==> src/rtl/bus_arbiter_pkg.sv <==
// Memory bus definitions shared by the two-master arbiter front end.
// Size codes, FSM states and read-data masking live here.
package bus_arbiter_pkg;

  localparam logic [2:0] BHW_WORD = 3'b100;
  localparam logic [2:0] BHW_HALF = 3'b010;
  localparam logic [2:0] BHW_BYTE = 3'b001;
  localparam logic [2:0] BHW_NONE = 3'b000;

  typedef enum logic [2:0] {
    ST_IDLE,
    ST_ISSUE,
    ST_WAIT,
    ST_RESP,
    ST_ERR
  } arb_state_t;

  function automatic logic bhw_legal(input logic [2:0] bhw);
    return (bhw == BHW_WORD) || (bhw == BHW_HALF) || (bhw == BHW_BYTE);
  endfunction

  // memory_top leaves the upper bytes of sub-word reads undefined
  function automatic logic [31:0] mask_read(input logic [31:0] data, input logic [2:0] bhw);
    logic [31:0] masked;
    case (bhw)
      BHW_BYTE: masked = {24'h0, data[7:0]};
      BHW_HALF: masked = {16'h0, data[15:0]};
      default:  masked = data;
    endcase
    return masked;
  endfunction

endpackage

==> src/rtl/bus_arbiter_rr.sv <==
// Two-way round-robin arbiter; remembers which port was granted last.
// last_ls resets high so the instruction port wins the first tie.
module rr_arbiter2 (
  input  logic clk,
  input  logic rst,
  input  logic req_if,
  input  logic req_ls,
  input  logic advance,
  output logic grant_valid,
  output logic grant_ls
);

  logic last_ls;

  always_comb begin
    grant_valid = req_if | req_ls;
    grant_ls    = req_ls & (~req_if | ~last_ls);
  end

  always_ff @(posedge clk or posedge rst) begin
    if (rst) begin
      last_ls <= 1'b1;
    end else if (advance && grant_valid) begin
      last_ls <= grant_ls;
    end
  end

endmodule

==> src/rtl/bus_arbiter.sv <==
// Front end sharing memory_top between instruction fetch and load/store.
// One transaction at a time: grant, one-cycle strobe, wait, respond.
module bus_arbiter
  import bus_arbiter_pkg::*;
#(
  parameter int WATCHDOG_W = 16
) (
  input  logic        i_clk,
  input  logic        i_rst,
  input  logic        i_if_req,
  input  logic [31:0] i_if_address,
  output logic [31:0] o_if_data,
  output logic        o_if_done,
  input  logic        i_ls_req,
  input  logic [31:0] i_ls_address,
  input  logic [31:0] i_ls_data,
  input  logic [2:0]  i_ls_bhw,
  input  logic        i_ls_write,
  output logic [31:0] o_ls_data,
  output logic        o_ls_done,
  output logic        o_ls_err,
  output logic [31:0] o_bus_address,
  output logic [31:0] o_bus_data,
  output logic [2:0]  o_bhw,
  output logic        o_write_notread,
  output logic        o_bus_DV,
  input  logic [31:0] i_bus_data,
  input  logic        i_bus_DV,
  output logic        o_timeout
);

  localparam logic [WATCHDOG_W-1:0] WD_MAX = '1;
  localparam logic [WATCHDOG_W-1:0] WD_ONE = {{(WATCHDOG_W-1){1'b0}}, 1'b1};

  arb_state_t state, next_state;

  logic [31:0]           addr_q, wdata_q, rdata_q;
  logic [2:0]            bhw_q, grant_bhw;
  logic                  write_q, owner_ls_q;
  logic [WATCHDOG_W-1:0] watchdog, watchdog_inc;
  logic                  timeout_q;
  logic                  grant_valid, grant_ls, in_idle;

  assign in_idle = (state == ST_IDLE);

  rr_arbiter2 u_rr (
    .clk         (i_clk),
    .rst         (i_rst),
    .req_if      (i_if_req),
    .req_ls      (i_ls_req),
    .advance     (in_idle),
    .grant_valid (grant_valid),
    .grant_ls    (grant_ls)
  );

  assign grant_bhw    = grant_ls ? i_ls_bhw : BHW_WORD;
  assign watchdog_inc = watchdog + WD_ONE;

  always_ff @(posedge i_clk or posedge i_rst) begin
    if (i_rst) begin
      state <= ST_IDLE;
    end else begin
      state <= next_state;
    end
  end

  always_comb begin
    next_state = state;
    o_bus_DV   = 1'b0;
    o_if_done  = 1'b0;
    o_ls_done  = 1'b0;
    o_ls_err   = 1'b0;
    o_if_data  = 32'h0;
    o_ls_data  = 32'h0;
    case (state)
      ST_IDLE: begin
        if (grant_valid) begin
          next_state = bhw_legal(grant_bhw) ? ST_ISSUE : ST_ERR;
        end
      end
      ST_ISSUE: begin
        o_bus_DV   = 1'b1;
        next_state = ST_WAIT;
      end
      ST_WAIT: begin
        if (i_bus_DV) begin
          next_state = ST_RESP;
        end
      end
      ST_RESP: begin
        if (owner_ls_q) begin
          o_ls_done = 1'b1;
          o_ls_data = rdata_q;
        end else begin
          o_if_done = 1'b1;
          o_if_data = rdata_q;
        end
        next_state = ST_IDLE;
      end
      ST_ERR: begin
        o_ls_done  = 1'b1;
        o_ls_err   = 1'b1;
        next_state = ST_IDLE;
      end
      default: next_state = ST_IDLE;
    endcase
  end

  // Request fields are captured once at grant so the bus stays stable while waiting
  always_ff @(posedge i_clk or posedge i_rst) begin
    if (i_rst) begin
      addr_q     <= 32'h0;
      wdata_q    <= 32'h0;
      bhw_q      <= BHW_NONE;
      write_q    <= 1'b0;
      owner_ls_q <= 1'b0;
      rdata_q    <= 32'h0;
    end else begin
      if (in_idle && grant_valid) begin
        addr_q     <= grant_ls ? i_ls_address : i_if_address;
        wdata_q    <= grant_ls ? i_ls_data : 32'h0;
        bhw_q      <= grant_bhw;
        write_q    <= grant_ls & i_ls_write;
        owner_ls_q <= grant_ls;
      end
      if (state == ST_WAIT && i_bus_DV) begin
        rdata_q <= mask_read(i_bus_data, bhw_q);
      end
    end
  end

  // memory_top cannot be aborted, so saturation only raises a sticky flag
  always_ff @(posedge i_clk or posedge i_rst) begin
    if (i_rst) begin
      watchdog  <= '0;
      timeout_q <= 1'b0;
    end else if (state == ST_WAIT) begin
      if (watchdog != WD_MAX) begin
        watchdog <= watchdog_inc;
        if (watchdog_inc == WD_MAX) begin
          timeout_q <= 1'b1;
        end
      end
    end else begin
      watchdog <= '0;
    end
  end

  assign o_bus_address   = addr_q;
  assign o_bus_data      = wdata_q;
  assign o_bhw           = bhw_q;
  assign o_write_notread = write_q;
  assign o_timeout       = timeout_q;

endmodule

==> config.mk <==
export PLATFORM = ihp-sg13g2
export DESIGN_NAME = bus_arbiter
export DESIGN_NICKNAME = d
export VERILOG_FILES = /design/src/rtl/bus_arbiter_pkg.sv /design/src/rtl/bus_arbiter_rr.sv /design/src/rtl/bus_arbiter.sv
export SDC_FILE = /design/constraint.sdc
export NUM_CORES = 1
export LEC_CHECK = 0
export ABC_AREA = 1
export ABC_CLOCK_PERIOD_IN_PS = 2600
export BUFFER_PORTS_ARGS = -buffer_cell sg13g2_buf_2
export CAP_MARGIN = 0
export CORE_MARGIN = 17
export CORE_UTILIZATION = 49
export DETAILED_ROUTE_END_ITERATION = 16
export MAX_ROUTING_LAYER = Metal4
export PLACE_DENSITY = 0.82
export SYNTH_ARGS = -nofsm -noshare
export SYNTH_HDL_FRONTEND = slang
export SYNTH_HIERARCHICAL = 1
export SYNTH_SLANG_ARGS = --single-unit
==> constraint.sdc <==
create_clock -name i_clk -period 2.6 [get_ports i_clk]
set_input_delay 0.13 -clock i_clk [delete_from_list [all_inputs] [get_ports i_clk]]
set_output_delay 0.13 -clock i_clk [all_outputs]
set_load 0.01 [all_outputs]
==> results of run 1 <==
==> routing by layer <==
layer   GRT usage  share of wire  wire length, um
Metal5          -              0                0
Metal4    0.00330          0.055             1670
Metal3      0.175           0.41            12400
Metal2      0.316           0.54            16200
==> cells by family (layout without fill, tap and decap cells) <==
logic type / after synthesis / after routing / synth area share
AOI/OAI and AO/OA: 153 / 153 / 0.134
and+or+nand+nor: 273 / 273 / 0.209
buffers and inverters: 134 / 598 / 0.0778
xor gates and xnor gates: 5 / 5 / 0.00695
DFF: 122 / 122 / 0.572
==> worst min-delay path by stage <==
stage | start | slack [ps] | cells after the start | end
global placement | o_bus_address[16] | 280 | 2 | o_bus_address[16]
detailed placement | o_timeout | 280 | 2 | o_timeout
floorplan | i_bus_data[16] | 230 | 2 | rdata_q[16]
global route | i_if_address[17] | -3 | 4 | o_bus_address[17]
finish | i_ls_address[31] | 30 | 3 | o_bus_address[31]
CTS | i_ls_address[17] | 0.3 | 3 | o_bus_address[17]
==> per-stage QoR <==
stage               std cells  setup WS [ps]  area [um^2]
floorplan                 687            190        10400
detailed placement        995            762        13200
CTS                      1139            754        16200
finish                   1151            732        16400
global route             1151            563        16400
global placement          995            895        13200
==> Yosys cell counts, drive strengths merged <==
master	n
nand3	21
buf	39
nand3b	1
xnor2	4
a21oi	16
nand2b	56
o21ai	135
dfrbpq	122
xor2	1
nor2b	2
inv	95
nor3	9
nand4	1
nor4	1
a21o	2
nand2	99
nor2	83
==> registers in the layout (all words and copies together) (netlist names) <==
name,cells
watchdog,16
o_timeout,1
u_rr/last_ls,1
o_bhw,3
o_bus_address,32
owner_ls_q,1
o_bus_data,32
rdata_q,32
o_write_notread,1
state,3
==> power groups by stage <==
stage	logic (uW)	registers [uW]	clock network, uW
after floorplan	894	3940	0
after global placement	1810	3850	0
after detailed placement	1870	3860	0
after CTS	1970	3860	2560
after global routing	2230	3920	2680
final	2030	3870	2550
==> area by class of cell <==
type,count,share of cell area
inverters,95,0.0320
clock inverters,6,0.00200
repair buffers,448,0.285
multi-input cells,431,0.224
flip-flops and latches,122,0.365
clock buffers,49,0.0920
==> worst max-delay path, cell delays in order, from the launching register on <==
cell	delay, ps
dfrbpq_1	220
nand2_2	100
nor2_2	110
nand3_1	210
nor3_2	170
nand4_1	220
nor2_2	110
nand2b_2	80
nor2_2	50
nand3_1	210
buf_1	190
o21ai_1	60
==> what timing repair did <==
item | 4_1_cts | 5_1_grt
hold buffers | 89 | 12
hold endpoints to repair | 89 | 12
setup buffers | 0 | 0
==> summary.txt, run 1 <==
Run status
  • Status: complete, but fails checks
  • Violated checks: max-fanout violations

Floorplanning
  • Die ar.: 32,400 um^2
  • Effective utilization at floorplan: 0.500
  • Die Ht: 180 um
  • I/O pin cnt: 274
  • Core box area: 20,900 um^2
  • Die X: 180 um
  • # rows: 38
  • Well Taps: 0

Critical path
  • CP max FO: 7
  • CP arrival: 2080 ps
  • Start point of the critical path: watchdog[0]
  • Setup crit end: watchdog[5]
  • Critical Path Start Type: register
  • CP Data Required Time: 2820 ps
  • R2R depth: 11
  • R2r startpoint: watchdog[0]
  • Crit end category: register
  • Worst R2R End: watchdog[5]
  • Flop2flop setup slack: 730 ps
  • Setup CP Type: reg2reg

Layout
  • Diode count: 0
  • Final #Nets: 1,284
  • Syn-to-layout area delta: 56.6%
  • Final Util: 0.783
  • Most frequent cells in the layout: buf_2, o21ai_1, dfrbpq_1, dlygate4sd3_1, inv_1
  • Layout filler cell count: 790
  • Flip-flop and latch area: 5980 um^2
  • Area of the multi-input gates: 3660 um^2
  • Layout cell share with drive strength beyond 1: 0.288
  • Most common cell after layout, fill and taps aside: buf_2

GRT
  • First-pass GRT wire length: 44.6 mm
  • Number of global-route vias before repair: 6,157
  • Initial antenna violation count: 0
  • Grt ovf: 0
  • GRT Util Overall: 0.166
  • Largest net degree at the start of global routing: 17

Timing
  • Max-fanout violation count: 1
  • Period minus WS final: 1870 ps
  • Skew final: 17.1 ps
  • Setup Viol. Count Final: 0
  • TNS Setup: 0 ps
  • Worst slew margin: 0.886
  • Final hold violations: 0
  • RSZ-0062 raised after global routing: false
  • Max Fclk: 535 MHz
  • Max-slew violation count: 0
  • WHS: 26.1 ps
  • Worst slew pin tran: 286 ps
  • Tcrit/Tclk final: 0.719

Clock tree
  • Clock sink count: 122
  • Root Driver: buf_8
  • Clk Latency, worst-skew pair: 370 ps
  • Clock transition at path regs: 20 ps
  • CTS Buffer Depth: 3
  • Gates resized, CTS repair: 0
  • CTS H-tree depth: 5
  • TritonCTS buffer count: 49
  • CTS tree: built

Synth
  • Largest cells by area after synthesis: dfrbpq_1, o21ai_1, nand2_1, nor2_1, inv_1
  • Syn Inst Count: 687
  • Syn avg cell area: 15.2 um^2
  • Leading area contributor after synthesis: dfrbpq_1
  • Syn nets: 824
  • Synthesized cell area: 10,400 um^2
  • #FFs+latches synth: 122
  • Yosys cell types: 23
  • Yosys Warn Count: 4
  • Sequential area share after synthesis: 0.572
  • Area share of the largest cell type after synthesis: 0.572

Drt
  • Initial DRT Pass Iterations: 5
  • ANT nets after route: 0
  • DRC errors left: 0
  • WL per Instance: 26.3 um
  • DR vias/cell: 5.57
  • Initial drt markers: 464
  • Final WL: 30.3 mm
  • Via count: 6,407

Power and ir drop
  • Sw frac: 0.254
  • Worst VDD drop: 10,900 uV
  • Logic pwr share: 0.240
  • Cell Pwr Density: 517 nW/um^2
  • Clock share of power: 0.302
  • Leak Pwr: 0.454 uW
  • Switching Power: 2150 uW
  • Flop pwr share: 0.458
  • Cell internal pwr: 6300 uW
  • Pwr Total: 8450 uW

Placement
  • DP Wirelength: 20.3 mm
  • Port buffer count: 273
  • Routability Congestion: 0.760

Min path
  • Worst min path class: in2reg

Flow run
  • Maxcap violations: 0
Power figures use the tool's default switching activity.
==> run 2: changes to the inputs <==
ABC_AREA = 0   (was 1)
ABC_CLOCK_PERIOD_IN_PS = 1900   (was 2600)
clock period = 1.9 ns   (was 2.6 ns; I/O delays follow)
==> summary.txt, run 2 <==
Clock tree
  • Clk Latency, worst-skew pair: 360 ps (was 370 ps)
  • TritonCTS buffer count: 49 (unchanged)
  • CTS tree: built (unchanged)
  • Root Driver: buf_8 (unchanged)
  • CTS Buffer Depth: 3 (unchanged)
  • Post-CTS setup buffer count: 0 (unchanged)
  • Clock sink count: 122 (unchanged)
  • Clock transition at path regs: 20 ps (about the same)
  • CTS H-tree depth: 5 (unchanged)

Critical path
  • Critical Path Start Type: register (unchanged)
  • Setup crit end: o_ls_data[16] (was watchdog[5])
  • R2r startpoint: u_rr/last_ls (was watchdog[0])
  • CP arrival: 1570 ps (was 2080 ps)
  • Crit end category: output port (was register)
  • Setup CP Type: reg2out (was reg2reg)
  • CP max FO: 8 (was 7)
  • CP Data Required Time: 1800 ps (was 2820 ps)
  • R2R depth: 7 (was 11)
  • Worst R2R End: o_bus_address[12] (was watchdog[5])
  • Flop2flop setup slack: 360 ps (was 730 ps)
  • Start point of the critical path: state[1] (was watchdog[0])

Power and ir drop
  • Cell Pwr Density: 700 nW/um^2 (was 517 nW/um^2)
  • Leak Pwr: 0.465 uW (was 0.454 uW)
  • Worst VDD drop: 7450 uV (was 10,900 uV)

GRT
  • Initial antenna violation count: 0 (unchanged)
  • Number of global-route vias before repair: 6,609 (was 6,157)
  • First-pass GRT wire length: 49.6 mm (was 44.6 mm)
  • GRT Util Overall: 0.183 (was 0.166)
  • Grt ovf: 0 (unchanged)
  • Largest net degree at the start of global routing: 17 (unchanged)

Flow run
  • Maxcap violations: 0 (unchanged)

Timing
  • Worst slew pin tran: 339 ps (was 286 ps)
  • Tcrit/Tclk final: 0.878
  • Skew final: 7.04 ps (was 17.1 ps)
  • Final hold violations: 0 (unchanged)
  • WHS: 6.81 ps (was 26.1 ps)
  • Worst slew margin: 0.865 (was 0.886)
  • Max-slew violation count: 0 (unchanged)
  • Period minus WS final: 1670 ps
  • RSZ-0062 raised after global routing: false (unchanged)
  • Setup Viol. Count Final: 0 (unchanged)
  • Max-fanout violation count: 1 (unchanged)
  • TNS Setup: 0 ps (unchanged)
  • Max Fclk: 600 MHz

Drt
  • Wire length on Metal2: 17.0 mm (was 16.2 mm)
  • DRC errors left: 0 (unchanged)
  • WL Metal3: 14.2 mm (was 12.4 mm)
  • ANT nets after route: 0 (unchanged)
  • WL per Instance: 28.9 um (was 26.3 um)
  • Via count: 6,630 (was 6,407)
  • Final WL: 33.0 mm (was 30.3 mm)
  • DR vias/cell: 5.82 (was 5.57)
  • Metal4 wire len: 1.83 mm (was 1.67 mm)
  • Uppermost routed layer: Metal4 (unchanged)
  • Initial DRT Pass Iterations: 4 (was 5)
  • Initial drt markers: 502 (was 464)

Floorplanning
  • Die X: 181 um (was 180 um)
  • Die Ht: 181 um (was 180 um)
  • Effective utilization at floorplan: 0.505 (was 0.500)
  • Well Taps: 0 (unchanged)
  • Die ar.: 32,900 um^2 (was 32,400 um^2)
  • Core box area: 21,100 um^2 (was 20,900 um^2)
  • # rows: 38 (unchanged)
  • I/O pin cnt: 274 (unchanged)

Synth
  • Largest cells by area after synthesis: dfrbpq_1, nand2_1, o21ai_1, and2_1, a21oi_1 (was dfrbpq_1, o21ai_1, nand2_1, nor2_1, inv_1)
  • Yosys cell types: 28 (was 23)
  • Leading area contributor after synthesis: dfrbpq_1 (unchanged)
  • Post-synth top cells: nand2_1, dfrbpq_1, o21ai_1, and2_1, a21oi_1 (was o21ai_1, dfrbpq_1, nand2_1, inv_1, nor2_1)
  • Sequential area share after synthesis: 0.561 (was 0.572)
  • #FFs+latches synth: 122 (unchanged)
  • Synthesized cell area: 10,600 um^2 (was 10,400 um^2)
  • Yosys Warn Count: 4 (unchanged)
  • Syn avg cell area: 16.2 um^2 (was 15.2 um^2)
  • Syn nets: 794 (was 824)
  • Top-count cell post-synth: nand2_1 (was o21ai_1)
  • Top_reg_cell synth: dfrbpq_1 (unchanged)
  • Area share of the largest cell type after synthesis: 0.561 (was 0.572)
  • Syn Inst Count: 657 (was 687)

Layout
  • Most frequent cells in the layout: buf_2, nand2_1, dfrbpq_1, dlygate4sd3_1, o21ai_1 (was buf_2, o21ai_1, dfrbpq_1, dlygate4sd3_1, inv_1)
  • Most common cell after layout, fill and taps aside: buf_2 (unchanged)
  • Layout cell share with drive strength beyond 1: 0.291 (was 0.288)
  • Final #Nets: 1,272 (was 1,284)
  • Diode count: 0 (unchanged)
  • Final instance area: 16,800 um^2 (was 16,400 um^2)
  • Final Util: 0.797 (was 0.783)
  • Syn-to-layout area delta: 57.9% (was 56.6%)

Min path
  • HP Start: i_ls_address[28] (was i_ls_address[31])
  • Worst min path class: in2reg (unchanged)

Placement
  • DP Wirelength: 20.8 mm (was 20.3 mm)
  • Port buffer count: 273 (unchanged)
  • Placed cell areas: 13,300 um^2 (was 13,200 um^2)
  • Routability Congestion: 0.770 (was 0.760)

Run status
  • Status: complete, but fails checks (unchanged)
  • Violated checks: max-fanout violations (unchanged)
-- run 2: changes by cell type after synthesis, sizes merged, moves of 10 or more --
cell    delta
nor2b     +35
nand2b    -54
a21oi     +29
nor2      -73
nand3     -15
inv       -72
mux2      +11
and2      +68
nand2     +45
buf       +10
o21ai     -36
-- run 2: routing by layer --
metal	track usage	up-vias
Metal5	-	-
Metal4	0.0121	0
Metal3	0.194	283
Metal2	0.339	3132
Metal1	-	3215
-- run 2: worst min path at each step --
| stage | end | slack [ps] | depth (start not counted) |
|---|---|---|---|
| 2_1_floorplan | rdata_q[10] | 200 | 2 |
| 3_3_place_gp | rdata_q[13] | 270 | 3 |
| 3_5_place_dp | rdata_q[15] | 270 | 3 |
| 4_1_cts | o_bus_address[2] | 0.9 | 4 |
| 5_1_grt | o_bus_address[28] | 4 | 3 |
| 6_report | o_bus_address[28] | 7 | 3 |
-- run 2: report_power, final --
group	internal (uW)	switching [uW]
Combinational	1260	1610
Clock	2500	975
Sequential	4970	458
-- run 2: final cells by class --
class	count	area, um^2
Clock buffer	49	1500
Clock inverter	6	32.7
Fill cell	700	4280
Inverter	23	127
Multi-Input combinational cell	463	4130
Sequential cell	122	5980
Timing Repair Buffer	476	5050
-- run 2: what timing repair did --
action,in CTS,in global routing
hold endpoints to repair,97,2
hold buffers,118,2
resized for setup,0,0
-- run 2: through the flow --
step                      worst slack, ps  power, uW  std cells
after floorplan                       536       6670        657
after global placement                605       7820        964
after detailed placement              530       7900        964
after CTS                             246      11600       1137
after global routing                 92.8      12200       1139
final                                 232      11800       1139
-- run 2: logic make-up (layout without fill, tap and decap cells) --
| logic type | after synthesis | after routing | share of synthesized area |
|---|---|---|---|
| flops | 122 | 122 | 0.561 |
| compound gates | 145 | 145 | 0.124 |
| simple gates | 304 | 304 | 0.241 |
| mux | 11 | 11 | 0.0187 |
| buf+inv | 72 | 554 | 0.0511 |
| xor+xnor | 3 | 3 | 0.00409 |
-- run 2: worst max-delay path, cell delays in order (launching register included) --
cell	delay, ps
dfrbpq_1	220
nor2b_1	160
and3_1	250
buf_2	160
buf_1	190
and2_1	140
buf_2	90
==> run 3: changes to the inputs <==
CORE_UTILIZATION = 35   (was 49)
CTS_CLUSTER_SIZE = 8   (was unset)
PLACE_DENSITY = unset   (was 0.82)
==> summary.txt, run 3 (same netlist as run 2, synthesis figures left out) <==
Power and ir drop
  • Clock share of power: 0.298 (was 0.295)
  • Worst VDD drop: 27,200 uV (was 7450 uV)
  • Flop pwr share: 0.463 (was 0.461)
  • Sw frac: 0.248 (was 0.258)
  • Switching Power: 2890 uW (was 3040 uW)
  • Leak Pwr: 0.951 uW (was 0.465 uW)
  • Pwr Total: 11,600 uW (was 11,800 uW)
  • Cell internal pwr: 8750 uW (was 8730 uW)
  • Cell Pwr Density: 688 nW/um^2 (was 700 nW/um^2)
  • Logic pwr share: 0.239 (was 0.244)

Drt
  • Initial drt markers: 249 (was 502)
  • WL per Instance: 25.6 um (was 28.9 um)
  • Metal4 wire len: 618 um (was 1.83 mm)
  • Initial DRT Pass Iterations: 4 (unchanged)
  • DR vias/cell: 5.31 (was 5.82)
  • Wire length on Metal2: 15.1 mm (was 17.0 mm)
  • ANT nets after route: 0 (unchanged)
  • WL Metal3: 13.7 mm (was 14.2 mm)
  • DRC errors left: 0 (unchanged)
  • Final WL: 29.3 mm (was 33.0 mm)
  • Via count: 6,090 (was 6,630)

Clock tree
  • Root Driver: buf_8 (unchanged)
  • Gates resized, CTS repair: 0 (unchanged)
  • Clock sink count: 122 (unchanged)
  • TritonCTS buffer count: 49 (unchanged)
  • CTS Hold Bufs: 127 (was 118)
  • Clk Latency, worst-skew pair: 370 ps (was 360 ps)
  • Post-CTS setup buffer count: 0 (unchanged)
  • CTS Buffer Depth: 3 (unchanged)
  • CTS H-tree depth: 5 (unchanged)
  • CTS tree: built (unchanged)
  • Clock transition at path regs: 20 ps (about the same)

Timing
  • Tcrit/Tclk final: 0.876 (was 0.878)
  • PnR worst setup slack: 235 ps (was 232 ps)
  • Max Fclk: 601 MHz (was 600 MHz)
  • RSZ-0062 raised after global routing: false (unchanged)
  • WHS: 21.2 ps (was 6.81 ps)
  • Max-fanout violation count: 1 (unchanged)
  • Skew final: 4.55 ps (was 7.04 ps)
  • Worst slew margin: 0.852 (was 0.865)
  • Setup Viol. Count Final: 0 (unchanged)
  • Final hold violations: 0 (unchanged)
  • Max-slew violation count: 0 (unchanged)
  • Worst slew pin tran: 372 ps (was 339 ps)
  • TNS Setup: 0 ps (unchanged)
  • Period minus WS final: 1660 ps (was 1670 ps)

Placement
  • Placed Cells: 965 (was 964)
  • DP Wirelength: 21.3 mm (was 20.8 mm)
  • Port buffer count: 273 (unchanged)
  • Routability Congestion: 0.758 (was 0.770)
  • Pre-CTS setup slack: 545 ps (was 530 ps)

Layout
  • Most frequent cells in the layout: buf_2, nand2_1, dlygate4sd3_1, dfrbpq_1, o21ai_1 (was buf_2, nand2_1, dfrbpq_1, dlygate4sd3_1, o21ai_1)
  • Syn-to-layout area delta: 59.0% (was 57.9%)
  • Final #Nets: 1,280 (was 1,272)
  • Layout cell share with drive strength beyond 1: 0.286 (was 0.291)
  • Diode count: 0 (unchanged)
  • Most common cell after layout, fill and taps aside: buf_2 (unchanged)
  • Finished Layout Cells: 1,147 (was 1,139)

Floorplanning
  • Die ar.: 43,400 um^2 (was 32,900 um^2)
  • Well Taps: 0 (unchanged)
  • Core box area: 29,600 um^2 (was 21,100 um^2)
  • Die Ht: 208 um (was 181 um)
  • Effective utilization at floorplan: 0.360 (was 0.505)
  • Die X: 208 um (was 181 um)
  • # rows: 45 (was 38)
  • I/O pin cnt: 274 (unchanged)

GRT
  • GRT Util Overall: 0.122 (was 0.183)
  • Initial antenna violation count: 0 (unchanged)
  • Number of global-route vias before repair: 6,371 (was 6,609)
  • Largest net degree at the start of global routing: 17 (unchanged)
  • Grt ovf: 0 (unchanged)
  • First-pass GRT wire length: 43.3 mm (was 49.6 mm)

Flow run
  • Maxcap violations: 0 (unchanged)

Critical path
  • R2r startpoint: u_rr/last_ls (unchanged)
  • Worst R2R End: o_bus_address[8] (was o_bus_address[12])
  • CP Data Required Time: 2130 ps (was 1800 ps)
  • Critical Path Start Type: register (unchanged)
  • Setup CP Type: reg2reg (was reg2out)
  • CP max FO: 8 (unchanged)
  • R2R depth: 8 (was 7)
  • Flop2flop setup slack: 240 ps (was 360 ps)
  • CP arrival: 1890 ps (was 1570 ps)
  • Crit end category: register (was output port)

Min path
  • Hold Path Sink: o_bus_address[24] (was o_bus_address[28])
  • HP Start: i_ls_address[24] (was i_ls_address[28])
  • Worst Hold Depth: 3 (unchanged)
  • Worst min path class: in2reg (unchanged)

Run status
  • Violated checks: max-fanout violations (unchanged)
  • Status: complete, but fails checks (unchanged)
[run 3: changes by cell type in the layout (fill, tap and decap cells not counted)]
cell           delta
dlygate4sd3_1     +7
buf_1             +4
buf_2             -3
[run 3: stage by stage]
stage	instance area [um^2]	utilization
final	16900	0.573
after floorplan	10700	-
after global routing	16900	0.573
after global placement	13300	0.451
after detailed placement	13300	0.451
after CTS	16900	0.573
[run 3: how the worst max path moves through the flow]
| stage | slack, ps | end | from | depth (start not counted) |
|---|---|---|---|---|
| after global placement | 650 | o_bus_address[28] | state[1] | 6 |
| after CTS | 240 | o_ls_data[25] | state[1] | 6 |
| after floorplan | 540 | o_bhw[0] | i_rst | 1 |
| after global routing | 110 | o_ls_data[25] | state[1] | 6 |
| after detailed placement | 540 | o_bus_address[28] | state[1] | 6 |
| final | 240 | o_bus_address[8] | u_rr/last_ls | 8 |
[run 3: worst max-delay path, stage by stage, from the launching register on]
cell and delay, ps:
dfrbpq_1 190, nand2b_1 80, and2_1 170, buf_1 170
buf_1 170, buf_1 170, a21oi_1 90, dlygate4sd3_1 400
o21ai_1 90
[run 3: power groups by stage]
stage	clock [uW]	sequential [uW]	combinational [uW]
5_1_grt	3660	5490	3050
6_report	3470	5390	2780
3_5_place_dp	0	5410	2510
2_1_floorplan	0	5430	1240
3_3_place_gp	0	5400	2460
4_1_cts	3500	5400	2750
[run 3: layout make-up]
cell class,count,area (um^2)
repair buffers,484,5160
multi-input cells,463,4130
clock buffers,49,1500
clock inverters,6,32.7
inverters,23,127
fillers,1534,12600
flip-flops and latches,122,5980
[run 3: metal layers]
layer	up-vias	share of wire	global-route usage
Metal1	3237	-	-
Metal2	2763	0.51	0.213
Metal3	90	0.47	0.145
Metal4	0	0.021	0.000920
Metal5	-	0	-
